### src/rtl/hash_job_sequencer.sv
// Runs a table of hash-core jobs back to back, times each one and returns one result record per job.
// Optional statistics outputs are enabled by defining HASH_JOB_SEQ_STATS_EN.
module hash_job_sequencer #(
    parameter int NUM_JOBS   = 4,
    parameter int JOB_AW     = (NUM_JOBS > 1) ? $clog2(NUM_JOBS) : 1,
    parameter int TARGET_W   = 8,
    parameter int ENTR_W     = 2,
    parameter int NONCE_W    = 32,
    parameter int BOUNTY_W   = 24,
    parameter int CYC_W      = 24,
    parameter int RST_CYCLES = 2,
    parameter int TIMEOUT    = 1000000
) (
    input  logic                clk,
    input  logic                reset,
    input  logic                start,
    input  logic                job_wr_en,
    input  logic [JOB_AW-1:0]   job_wr_addr,
    input  logic [TARGET_W-1:0] job_wr_target,
    input  logic [ENTR_W-1:0]   job_wr_entradas,
    output logic                core_reset_L,
    output logic [TARGET_W-1:0] target,
    output logic [ENTR_W-1:0]   num_entradas,
    input  logic                fin,
    input  logic [NONCE_W-1:0]  nonce_valido_out,
    input  logic [BOUNTY_W-1:0] bounty_out,
    output logic                res_valid,
    input  logic                res_ready,
    output logic [JOB_AW-1:0]   res_job,
    output logic [NONCE_W-1:0]  res_nonce,
    output logic [BOUNTY_W-1:0] res_bounty,
    output logic [CYC_W-1:0]    res_cycles,
    output logic                res_timeout,
`ifdef HASH_JOB_SEQ_STATS_EN
    output logic [CYC_W+JOB_AW-1:0] stat_total_cycles,
    output logic [JOB_AW:0]         stat_timeouts,
    output logic [CYC_W-1:0]        stat_min_cycles,
    output logic [CYC_W-1:0]        stat_max_cycles,
`endif
    output logic                busy,
    output logic                done
);

    localparam int RC_W = (RST_CYCLES > 1) ? $clog2(RST_CYCLES) : 1;

    typedef enum logic [2:0] {
        IDLE = 3'd0,
        ARM  = 3'd1,
        RUN  = 3'd2,
        HOLD = 3'd3,
        DONE = 3'd4
    } state_t;

    state_t              state_r, state_nx;
    logic [JOB_AW-1:0]   job_r, job_nx;
    logic [RC_W-1:0]     rst_cnt_r, rst_cnt_nx;
    logic [CYC_W-1:0]    cyc_r, cyc_nx;
    logic                core_reset_l_r, core_reset_l_nx;
    logic [TARGET_W-1:0] target_r, target_nx;
    logic [ENTR_W-1:0]   entr_r, entr_nx;
    logic                res_valid_r, res_valid_nx;
    logic [NONCE_W-1:0]  res_nonce_r, res_nonce_nx;
    logic [BOUNTY_W-1:0] res_bounty_r, res_bounty_nx;
    logic [CYC_W-1:0]    res_cycles_r, res_cycles_nx;
    logic                res_timeout_r, res_timeout_nx;
    logic                busy_r, busy_nx;
    logic                done_r, done_nx;
    logic                idle_s;
    logic                accept_s;

    logic [TARGET_W-1:0] tab_target_r [NUM_JOBS];
    logic [ENTR_W-1:0]   tab_entr_r   [NUM_JOBS];

    assign idle_s   = (state_r == IDLE) || (state_r == DONE);
    assign accept_s = (state_r == HOLD) && res_ready;

    // Job table: written only while idle, deliberately untouched by reset
    always_ff @(posedge clk) begin
        if (idle_s && job_wr_en && (32'(job_wr_addr) < NUM_JOBS)) begin
            tab_target_r[job_wr_addr] <= job_wr_target;
            tab_entr_r[job_wr_addr]   <= job_wr_entradas;
        end
    end

    // Next-state and next-output logic for the sequencer
    always_comb begin
        state_nx        = state_r;
        job_nx          = job_r;
        rst_cnt_nx      = rst_cnt_r;
        cyc_nx          = cyc_r;
        core_reset_l_nx = core_reset_l_r;
        target_nx       = target_r;
        entr_nx         = entr_r;
        res_valid_nx    = res_valid_r;
        res_nonce_nx    = res_nonce_r;
        res_bounty_nx   = res_bounty_r;
        res_cycles_nx   = res_cycles_r;
        res_timeout_nx  = res_timeout_r;
        busy_nx         = busy_r;
        done_nx         = done_r;
        case (state_r)
            IDLE, DONE: begin
                core_reset_l_nx = 1'b0;
                if (start) begin
                    state_nx   = ARM;
                    job_nx     = '0;
                    rst_cnt_nx = '0;
                    busy_nx    = 1'b1;
                    done_nx    = 1'b0;
                end else begin
                    state_nx = state_r;
                end
            end
            ARM: begin
                target_nx       = tab_target_r[job_r];
                entr_nx         = tab_entr_r[job_r];
                core_reset_l_nx = 1'b0;
                if (rst_cnt_r == RC_W'(RST_CYCLES - 1)) begin
                    state_nx        = RUN;
                    core_reset_l_nx = 1'b1;
                    cyc_nx          = '0;
                end else begin
                    rst_cnt_nx = rst_cnt_r + 1'b1;
                end
            end
            RUN: begin
                cyc_nx = (&cyc_r) ? cyc_r : cyc_r + 1'b1;
                // A fin arriving in the timeout cycle still counts as a success
                if (fin) begin
                    res_nonce_nx    = nonce_valido_out;
                    res_bounty_nx   = bounty_out;
                    res_cycles_nx   = cyc_r;
                    res_timeout_nx  = 1'b0;
                    res_valid_nx    = 1'b1;
                    core_reset_l_nx = 1'b0;
                    state_nx        = HOLD;
                end else if (cyc_r == CYC_W'(TIMEOUT - 1)) begin
                    res_nonce_nx    = '0;
                    res_bounty_nx   = '0;
                    res_cycles_nx   = CYC_W'(TIMEOUT);
                    res_timeout_nx  = 1'b1;
                    res_valid_nx    = 1'b1;
                    core_reset_l_nx = 1'b0;
                    state_nx        = HOLD;
                end else begin
                    state_nx = RUN;
                end
            end
            HOLD: begin
                core_reset_l_nx = 1'b0;
                if (res_ready) begin
                    res_valid_nx = 1'b0;
                    if (job_r == JOB_AW'(NUM_JOBS - 1)) begin
                        state_nx = DONE;
                        busy_nx  = 1'b0;
                        done_nx  = 1'b1;
                    end else begin
                        state_nx   = ARM;
                        job_nx     = job_r + 1'b1;
                        rst_cnt_nx = '0;
                    end
                end else begin
                    state_nx = HOLD;
                end
            end
            default: begin
                state_nx        = IDLE;
                core_reset_l_nx = 1'b0;
                res_valid_nx    = 1'b0;
                busy_nx         = 1'b0;
                done_nx         = 1'b0;
            end
        endcase
    end

    // Sequencer state and registered outputs
    always_ff @(posedge clk) begin
        if (reset) begin
            state_r        <= IDLE;
            job_r          <= '0;
            rst_cnt_r      <= '0;
            cyc_r          <= '0;
            core_reset_l_r <= 1'b0;
            target_r       <= '0;
            entr_r         <= '0;
            res_valid_r    <= 1'b0;
            res_nonce_r    <= '0;
            res_bounty_r   <= '0;
            res_cycles_r   <= '0;
            res_timeout_r  <= 1'b0;
            busy_r         <= 1'b0;
            done_r         <= 1'b0;
        end else begin
            state_r        <= state_nx;
            job_r          <= job_nx;
            rst_cnt_r      <= rst_cnt_nx;
            cyc_r          <= cyc_nx;
            core_reset_l_r <= core_reset_l_nx;
            target_r       <= target_nx;
            entr_r         <= entr_nx;
            res_valid_r    <= res_valid_nx;
            res_nonce_r    <= res_nonce_nx;
            res_bounty_r   <= res_bounty_nx;
            res_cycles_r   <= res_cycles_nx;
            res_timeout_r  <= res_timeout_nx;
            busy_r         <= busy_nx;
            done_r         <= done_nx;
        end
    end

    assign core_reset_L = core_reset_l_r;
    assign target       = target_r;
    assign num_entradas = entr_r;
    assign res_valid    = res_valid_r;
    assign res_job      = job_r;
    assign res_nonce    = res_nonce_r;
    assign res_bounty   = res_bounty_r;
    assign res_cycles   = res_cycles_r;
    assign res_timeout  = res_timeout_r;
    assign busy         = busy_r;
    assign done         = done_r;

`ifdef HASH_JOB_SEQ_STATS_EN
    logic [CYC_W+JOB_AW-1:0] stat_total_r;
    logic [JOB_AW:0]         stat_to_r;
    logic [CYC_W-1:0]        stat_min_r;
    logic [CYC_W-1:0]        stat_max_r;
    logic [CYC_W+JOB_AW:0]   total_sum_s;

    // Saturating running total of accepted cycle counts
    always_comb begin
        total_sum_s = {1'b0, stat_total_r} + (CYC_W + JOB_AW + 1)'(res_cycles_r);
    end

    // Statistics accumulate on each accepted record, cleared when a sequence starts
    always_ff @(posedge clk) begin
        if (reset || (idle_s && start)) begin
            stat_total_r <= '0;
            stat_to_r    <= '0;
            stat_min_r   <= '1;
            stat_max_r   <= '0;
        end else if (accept_s) begin
            stat_total_r <= total_sum_s[CYC_W+JOB_AW] ? '1 : total_sum_s[CYC_W+JOB_AW-1:0];
            if (res_timeout_r) begin
                stat_to_r <= stat_to_r + 1'b1;
            end else begin
                if (res_cycles_r < stat_min_r) stat_min_r <= res_cycles_r;
                if (res_cycles_r > stat_max_r) stat_max_r <= res_cycles_r;
            end
        end
    end

    assign stat_total_cycles = stat_total_r;
    assign stat_timeouts     = stat_to_r;
    assign stat_min_cycles   = stat_min_r;
    assign stat_max_cycles   = stat_max_r;
`else
    logic unused_accept_s;
    assign unused_accept_s = accept_s;
`endif

endmodule

### config.mk
export PLATFORM = ihp-sg13g2
export DESIGN_NAME = hash_job_sequencer
export DESIGN_NICKNAME = d
export VERILOG_FILES = /design/src/rtl/hash_job_sequencer.sv
export SDC_FILE = /design/constraint.sdc
export NUM_CORES = 1
export LEC_CHECK = 0
export ABC_AREA = 1
export BUFFER_PORTS_ARGS = -buffer_cell sg13g2_buf_2
export CORE_MARGIN = 35
export CORE_UTILIZATION = 59
export CTS_BUF_LIST = sg13g2_buf_16
export CTS_CLUSTER_SIZE = 4
export DETAILED_ROUTE_END_ITERATION = 12
export PLACE_DENSITY = 0.88
export REMOVE_ABC_BUFFERS = 1
export SYNTH_ARGS = -nofsm -noshare
export SYNTH_HDL_FRONTEND = slang
export SYNTH_SLANG_ARGS = --single-unit
export TNS_END_PERCENT = 5
### constraint.sdc
create_clock -name clk -period 3.1 [get_ports clk]
set_input_delay 0.31 -clock clk [delete_from_list [all_inputs] [get_ports clk]]
set_output_delay 0.31 -clock clk [all_outputs]
set_load 0.05 [all_outputs]
==> impl_metrics.json, run 1 <==
{
  "fp-row-count": 39,
  "hold_class": "input pin to flip-flop",
  "clk_path_buf_depth": 3,
  "antenna_cells": 0,
  "antenna_found_initial": 0,
  "htree_levels": 5,
  "crit_fanout": 8,
  "avgSynthCellArea_um2": 17.2,
  "slew_headroom_pct": 77.8,
  "slew_violations": 0,
  "core_area_um2": 22100,
  "ios": 171,
  "seq_area_um2": 8080,
  "layout_setup_ws_ps": 983,
  "drt_iter0_markers": 591,
  "grt-ovfl-total": 0,
  "violations": "max-fanout violations",
  "drc": 0,
  "fill_cells": 752,
  "cts_setup_buffers": 0,
  "place_ws_ps": 1110,
  "dieArea_um2": 48600,
  "grt_pass1_wl_mm": 50.3,
  "p_leak_nw": 398,
  "wl_per_cell_um": 29.6,
  "die_w_um": 220,
  "vias_per_cell": 6.03,
  "required_ps": 3240,
  "wl_metal3_mm": 12.4,
  "stdcell_count": 1175,
  "maxCapViolCount": 0,
  "outcome": "complete, but fails checks",
  "drive_gt1_share_pct": 21.3,
  "cts_sinks": 165,
  "dr.pass1.iters": 4,
  "track_usage_pct": 9.27,
  "period_minus_slack_ps": 2120,
  "multiInputGateArea_um2": 4410,
  "taps": 0,
  "grt_pass1_vias": 6742,
  "cts_buffers": 49,
  "hold_viol_final": 0,
  "finalSetupTns_ps": 0,
  "yosys_register_bits": 165,
  "die_h_um": 220,
  "nets": 1246,
  "vias": 7085,
  "pwr_density_cell_nw_per_um2": 371,
  "yosys_warnings": 1,
  "metal4_length_mm": 3.18,
  "port_buffers": 170,
  "path_class": "flip-flop to flip-flop",
  "clk_pin_slew_worst_paths_ps": 20,
  "synthCells": 774,
  "post_cts_resize_count": 0,
  "routedLengthmetal2_mm": 19.2,
  "fmax_mhz": 472,
  "crit_arrival_ps": 2260,
  "final_common_cell": "buf_2",
  "final_cell_mix": "170 x buf_2, 165 x dfrbpq_1, 165 x tiehi",
  "ant_nets": 0,
  "drv_fanout": 1,
  "period_share_pct": 68.3,
  "cts_root_buf": "buf_16",
  "ys_seq_area_share_pct": 60.6,
  "start_kind": "flip-flop",
  "ys_types": 29,
  "max_slew.worst_pin.slew_ps": 556,
  "total_power_mw": 6.80,
  "utilization_pct": 82.8,
  "rsz0062_at_grt": "no",
  "start_util_pct": 60.3,
  "cts-hold-fix-buffers": 0,
  "setup_violations": 0,
  "routabilityCongestion": 0.574,
  "critPathCaptureType": "flip-flop",
  "clk_latency_ps": 290,
  "synth_area_um2": 13300,
  "peakVddDrop_mv": 6.32,
  "place_inst": 1121,
  "grt_start_max_net_pins": 17,
  "routed_wirelength_mm": 34.7,
  "finClkSkew_ps": 6.11,
  "cts_tree": "done",
  "areaGrowthSynthToFinish_pct": 37.3,
  "dp_hpwl_mm": 25.1
}
area by class of cell:
type / count / area share (%)
clock inverter: 5 / 0.148
inverter: 70 / 2.11
timing repair buffer: 234 / 10.9
tie: 165 / 6.53
clock buffer: 49 / 12.1
sequential: 165 / 44.1
multi-input combinational: 487 / 24.0
synth_stat cells (all sizes together):
master	n	area, µm²
nand4	6	65.3
tiehi	1	7.26
and2	1	9.07
a22oi	75	814
nand2b	4	41.7
inv	70	386
nor3	19	201
or2	1	10.9
nand2	97	777
dfrbpq	165	8080
xnor2	2	29.0
nand3	26	236
nor4	8	87.1
a221oi	12	174
o21ai	69	626
nor2	107	780
nor2b	11	103
a21oi	48	435
nand3b	1	12.7
buf	51	464
kinds of logic (layout without fill, tap and decap cells):
family / count (synthesis) / count (layout) / share of synthesized area (%)
DFF: 165 / 165 / 60.6
and+or+nand+nor: 281 / 281 / 17.4
buffers and inverters: 121 / 358 / 6.38
xor gates and xnor gates: 2 / 2 / 0.218
other: 1 / 165 / 0.0544
AOI/OAI and AO/OA: 204 / 204 / 15.4
worst paths after layout:
check                               start  cells past startpoint                           end  slack, ps
max               state_r[1]$_SDFFE_PP0P_                      9    res_bounty[6]$_SDFFE_PP0P_        980
min reg2reg  tab_target_r[3][1]$_DFFE_PP_                      2  tab_target_r[3][1]$_DFFE_PP_        290
max reg2reg       state_r[1]$_SDFFE_PP0P_                      9    res_bounty[6]$_SDFFE_PP0P_        980
min                                 reset                      2     res_nonce[3]$_SDFFE_PP0P_        180
per-layer routing:
layer   vias up  part of all wire, %  GRT usage (%)
Metal5        -               0.0058              0
Metal4        2                  9.1          0.823
Metal3      411                   36           11.8
Metal2     3255                   55           26.1
Metal1     3417                    -              -
state kept, by name, indices dropped and copies added (netlist names), 2 cells and up:
signal / cells
res_job: 2
tab_target_r: 32
cyc_r: 24
res_nonce: 32
res_cycles: 24
num_entradas: 2
tab_entr_r: 8
res_bounty: 24
target: 8
state_r: 3
through the flow:
step / hold slack (ps) / instance area, µm²
finish: 180 / 18300
global route: 150 / 18300
CTS: 154 / 18300
detailed placement: 280 / 16100
global placement: 275 / 16100
floorplan: 266 / 14100
power breakdown:
group          switching, mW  internal (mW)
logic                  0.312          0.152
clock network          0.836           2.29
registers             0.0684           3.14
total                   1.22           5.59
critical path, cell delays in order (launching register included):
cell	delay, ps
dfrbpq_1	190
inv_1	60
nor3_1	440
inv_1	130
nor2_1	240
buf_1	230
buf_1	200
buf_1	210
a22oi_1	140
nor2_1	130
Note: power is estimated with default switching activity, not from simulation.
==> inputs of run 2 (changes only) <==
--- a/config.mk
+++ b/config.mk
@@ -8,11 +8,11 @@
 export ABC_AREA = 1
 export BUFFER_PORTS_ARGS = -buffer_cell sg13g2_buf_2
 export CORE_MARGIN = 35
-export CORE_UTILIZATION = 59
+export CORE_UTILIZATION = 55
 export CTS_BUF_LIST = sg13g2_buf_16
 export CTS_CLUSTER_SIZE = 4
 export DETAILED_ROUTE_END_ITERATION = 12
-export PLACE_DENSITY = 0.88
+export PLACE_DENSITY = 0.82
 export REMOVE_ABC_BUFFERS = 1
 export SYNTH_ARGS = -nofsm -noshare
 export SYNTH_HDL_FRONTEND = slang
==> constraint.sdc (replaced) <==
create_clock -name clk -period 2 [get_ports clk]
set_input_delay 0.2 -clock clk [delete_from_list [all_inputs] [get_ports clk]]
set_output_delay 0.2 -clock clk [all_outputs]
set_load 0.05 [all_outputs]
==> run 2 against run 1 <==
Net effect: the flow still finishes with violations (max-fanout violations); non-clock buffer count grew 19; clock power grew 54%; final area grew 1.1%; die area grew 4.9%; clock-buffer cell count is the same; core utilization shrank 4.0 points; register-to-register slack lost 840 ps.
==> impl_metrics.json, run 2 (synthesis results as in run 1) <==
{
  "outcome": "complete, but fails checks",
  "violations": "max-fanout violations",
  "slew_headroom_pct": 77.4,
  "drc": 0,
  "stdcell_count": 1194,
  "grt_start_max_net_pins": 17,
  "ant_nets": 0,
  "taps": 0,
  "vias_per_cell": 5.49,
  "fp-row-count": 40,
  "die_h_um": 226,
  "r2r-start": "cyc_r[0]$_SDFFE_PP0P_",
  "cp-startpoint": "cyc_r[0]$_SDFFE_PP0P_",
  "critPathSlowestCell": "dfrbpq_1",
  "hold_viol_final": 0,
  "areaGrowthSynthToFinish_pct": 38.8,
  "design_area_um2": 18500,
  "routed_wirelength_mm": 31.8,
  "clk_path_buf_depth": 3,
  "drive_gt1_share_pct": 21.9,
  "drt_iter0_markers": 361,
  "finClkSkew_ps": 4.19,
  "cts_tree": "done",
  "placed_cell_area_um2": 16300,
  "start_kind": "flip-flop",
  "finalSetupTns_ps": 0,
  "place_inst": 1137,
  "grt_pass1_wl_mm": 47.4,
  "core_area_um2": 23500,
  "die_w_um": 226,
  "drv_fanout": 1,
  "routabilityCongestion": 0.564,
  "pwr_density_cell_nw_per_um2": 568,
  "period_share_pct": 92.6,
  "crit_fanout": 7,
  "hp-start": "bounty_out[6]",
  "required_ps": 2160,
  "final_cell_mix": "178 x buf_2, 165 x dfrbpq_1, 165 x tiehi",
  "crit_chain": "nand2_2 -> nor3_2 -> nand4_1 -> nor3_2 -> nand4_1 -> nor3_2 -> nand2b_2 -> nand2_2 -> buf_1 -> a22oi_1 -> nor2_1",
  "cts_root_buf": "buf_16",
  "peakVddDrop_mv": 25.3,
  "clk_pin_slew_worst_paths_ps": 20,
  "fmax_mhz": 540,
  "grt-ovfl-total": 0,
  "crit_top_cell": "nor3_2",
  "antenna_cells": 0,
  "path_class": "flip-flop to flip-flop",
  "cts-hold-fix-buffers": 0,
  "crit_arrival_ps": 2010,
  "port_buffers": 170,
  "post_cts_resize_count": 0,
  "p_leak_nw": 456,
  "period_minus_slack_ps": 1850,
  "critPathCaptureType": "flip-flop",
  "clk_latency_ps": 290,
  "slew_violations": 0,
  "crit_path_max_incr_delay_ps": 240,
  "track_usage_pct": 8.05,
  "ios": 171,
  "htree_levels": 5,
  "cts_buffers": 49,
  "holdWs_ps": 112,
  "maxCapViolCount": 0,
  "wl_per_cell_um": 26.6,
  "setup_violations": 0,
  "dr.pass1.iters": 4,
  "start_util_pct": 56.8,
  "dieArea_um2": 51000,
  "antenna_found_initial": 0,
  "vias": 6559,
  "cts_setup_buffers": 0,
  "dp_hpwl_mm": 24.7,
  "grt_pass1_vias": 6668,
  "place_ws_ps": 213,
  "final_common_cell": "buf_2",
  "layout_setup_ws_ps": 147,
  "hold_class": "input pin to flip-flop",
  "cts_sinks": 165,
  "nets": 1265,
  "max_slew.worst_pin.slew_ps": 566
}
==> run 2: changes by cell type in the layout (fill, tap and decap cells not counted) <==
cell   previous run  this run
buf_1            64        72
buf_2           170       178
buf_8             0         3
==> run 2: worst paths after layout <==
kind / endpoint / slack (ps) / cells after the start
setup reg to reg: cyc_r[19]$_SDFFE_PP0P_ / 150 / 11
hold reg to reg: tab_target_r[2][0]$_DFFE_PP_ / 290 / 2
setup / recovery: cyc_r[19]$_SDFFE_PP0P_ / 150 / 11
hold / removal: res_bounty[6]$_SDFFE_PP0P_ / 110 / 3
==> run 2: final cells by class <==
class | instances | area [µm²]
sequential | 165 | 8080
clock inverter | 5 | 27.2
multi-input combinational | 487 | 4410
fill | 931 | 4980
inverter | 70 | 386
clock buffer | 49 | 2220
tie | 165 | 1200
timing repair buffer | 253 | 2210
==> run 2: routing by layer <==
layer   share of wire [%]  vias to the layer above  GRT usage [%]  wire (µm)
Metal1                  -                     3447              -          -
Metal2                 56                     2945           21.2      17800
Metal3                 40                      163           11.7      12600
Metal4                4.2                        4          0.360       1350
Metal5              0.019                        -              0          6
==> run 2: metrics by stage <==
step / utilization (%) / total power [mW]
after floorplan: - / 5.41
after global placement: 69.1 / 5.67
after detailed placement: 69.1 / 5.70
after CTS: 78.7 / 10.5
after global routing: 78.8 / 10.8
final: 78.8 / 10.5
==> run 2: critical path: cells and delay by family (launching register included) <==
family / cells / cell delay, ps
AND/OR/NAND/NOR: 9 / 1190
flip-flops: 1 / 240
buffers and inverters: 1 / 190
AO/OA/AOI/OAI: 1 / 100
==> run 2: power breakdown <==
group | switching (mW) | internal [mW] | total (mW)
Combinational | 0.470 | 0.246 | 0.717
Sequential | 0.102 | 4.87 | 4.97
Clock | 1.28 | 3.55 | 4.83
==> inputs of run 3 (changes only) <==
--- a/config.mk
+++ b/config.mk
@@ -12,7 +12,7 @@
 export CTS_BUF_LIST = sg13g2_buf_16
 export CTS_CLUSTER_SIZE = 4
 export DETAILED_ROUTE_END_ITERATION = 12
-export PLACE_DENSITY = 0.82
+export PLACE_DENSITY_LB_ADDON = 0.15
 export REMOVE_ABC_BUFFERS = 1
 export SYNTH_ARGS = -nofsm -noshare
 export SYNTH_HDL_FRONTEND = slang
==> run 3 against run 2 <==
Net effect: the run still ends with max-fanout violations unresolved; first-iteration DRC count increased by 14%; critical path depth decreased by 1; clock power about the same; register-to-register slack improved by 90 ps; sequential power about the same; core utilization decreased by 0.47 points; combinational power decreased by 1%; worst setup slack improved by 88 ps; largest power group unchanged; highest routed layer unchanged.
==> impl_metrics.json, run 3 (synthesis results as in run 1) <==
{
  "antenna_found_initial": 0,
  "finClkSkew_ps": 9.44,
  "nets": 1255,
  "fill_cells": 969,
  "taps": 0,
  "cts_tree": "done",
  "final_cell_mix": "176 x buf_2, 165 x dfrbpq_1, 165 x tiehi",
  "areaGrowthSynthToFinish_pct": 38.0,
  "track_usage_pct": 8.05,
  "grt-ovfl-total": 0,
  "wl_per_cell_um": 26.7,
  "htree_levels": 5,
  "grt_pass1_wl_mm": 47.1,
  "required_ps": 2160,
  "peakVddDrop_mv": 8.69,
  "hold_class": "input pin to flip-flop",
  "outcome": "complete, but fails checks",
  "maxCapViolCount": 0,
  "fp-row-count": 40,
  "grt_pass1_vias": 6624,
  "antenna_cells": 0,
  "slew_violations": 0,
  "vias_per_cell": 5.58,
  "cp-startpoint": "cyc_r[0]$_SDFFE_PP0P_",
  "routabilityCongestion": 0.558,
  "rsz0062_at_grt": "no",
  "cts-hold-fix-buffers": 0,
  "drv_fanout": 1,
  "final_common_cell": "buf_2",
  "dieArea_um2": 51000,
  "drc": 0,
  "start_util_pct": 56.8,
  "cts_setup_buffers": 0,
  "dr.pass1.iters": 5,
  "hold_viol_final": 0,
  "violations": "max-fanout violations",
  "crit_fanout": 8,
  "ios": 171,
  "total_power_mw": 10.5,
  "grt_start_max_net_pins": 17,
  "period_share_pct": 88.2,
  "crit_arrival_ps": 1920,
  "routed_wirelength_mm": 31.6,
  "vias": 6605,
  "dp_hpwl_mm": 24.5,
  "finalSetupTns_ps": 0,
  "path_class": "flip-flop to flip-flop",
  "setup_violations": 0,
  "critPathCaptureType": "flip-flop",
  "r2r-start": "cyc_r[0]$_SDFFE_PP0P_",
  "port_buffers": 170,
  "holdWs_ps": 107,
  "slew_headroom_pct": 84.4,
  "drive_gt1_share_pct": 21.8,
  "clk_pin_slew_worst_paths_ps": 20,
  "clk_latency_ps": 290,
  "period_minus_slack_ps": 1760,
  "die_w_um": 226,
  "core_area_um2": 23500,
  "cts_sinks": 165,
  "cts_buffers": 49,
  "hp-start": "nonce_valido_out[23]",
  "cts_root_buf": "buf_16",
  "clk_path_buf_depth": 3,
  "place_ws_ps": 265,
  "drt_iter0_markers": 413,
  "ant_nets": 0,
  "max_slew.worst_pin.slew_ps": 391,
  "layout_setup_ws_ps": 236,
  "fmax_mhz": 567,
  "p_leak_nw": 458,
  "pwr_density_cell_nw_per_um2": 570,
  "post_cts_resize_count": 0,
  "start_kind": "flip-flop",
  "die_h_um": 226
}
[run 3: cell types whose count changed in the layout (fill, tap and decap cells not counted)]
cell / change
buf_1: -7
buf_8: -3
buf_2: -2
buf_4: +2
[run 3: layer usage]
metal   vias up  global-route usage (%)  routed length (µm)
Metal2     3007                    21.2               18000
Metal4        6                   0.117                 914
Metal1     3422                       -                   -
Metal5        -                       0                  23
Metal3      170                    11.8               12600
[run 3: layout make-up]
class                           instances  area (µm²)  area share (%)
Multi-Input combinational cell        487        4410            23.9
Clock inverter                          5        27.2           0.148
Inverter                               70         386            2.10
Sequential cell                       165        8080            43.9
Timing Repair Buffer                  243        2100            11.4
Tie cell                              165        1200            6.50
Clock buffer                           49        2220            12.1
[run 3: worst paths after layout]
kind / cells after the start / slack, ps / endpoint
worst max-delay path: 10 / 240 / res_bounty[16]$_SDFFE_PP0P_
worst max register to register: 10 / 240 / res_bounty[16]$_SDFFE_PP0P_
worst min register to register: 2 / 290 / tab_target_r[1][4]$_DFFE_PP_
worst min-delay path: 3 / 110 / res_nonce[23]$_SDFFE_PP0P_
[run 3: power by group]
part	total [mW]	switching (mW)	internal, mW
Combinational	0.708	0.466	0.241
Clock	4.82	1.27	3.55
Sequential	4.97	0.101	4.87
Total	10.5	1.84	8.66
[run 3: through the flow]
step,instances,instance area (µm²),util [%]
5_1_grt,1184,18400,78.3
3_3_place_gp,1130,16200,68.8
6_report,1184,18400,78.3
4_1_cts,1184,18400,78.3
3_5_place_dp,1130,16200,68.8
2_1_floorplan,887,14100,-
[run 3: critical path, stage by stage, from the launching register on]
cell and delay, ps:
dfrbpq_1 240, nand2_2 90, nor3_2 110, nand3_1 190, nor4_1 220, nand2b_1 130
nand2_1 160, buf_2 170, buf_1 160, a22oi_1 110, nor2_1 60
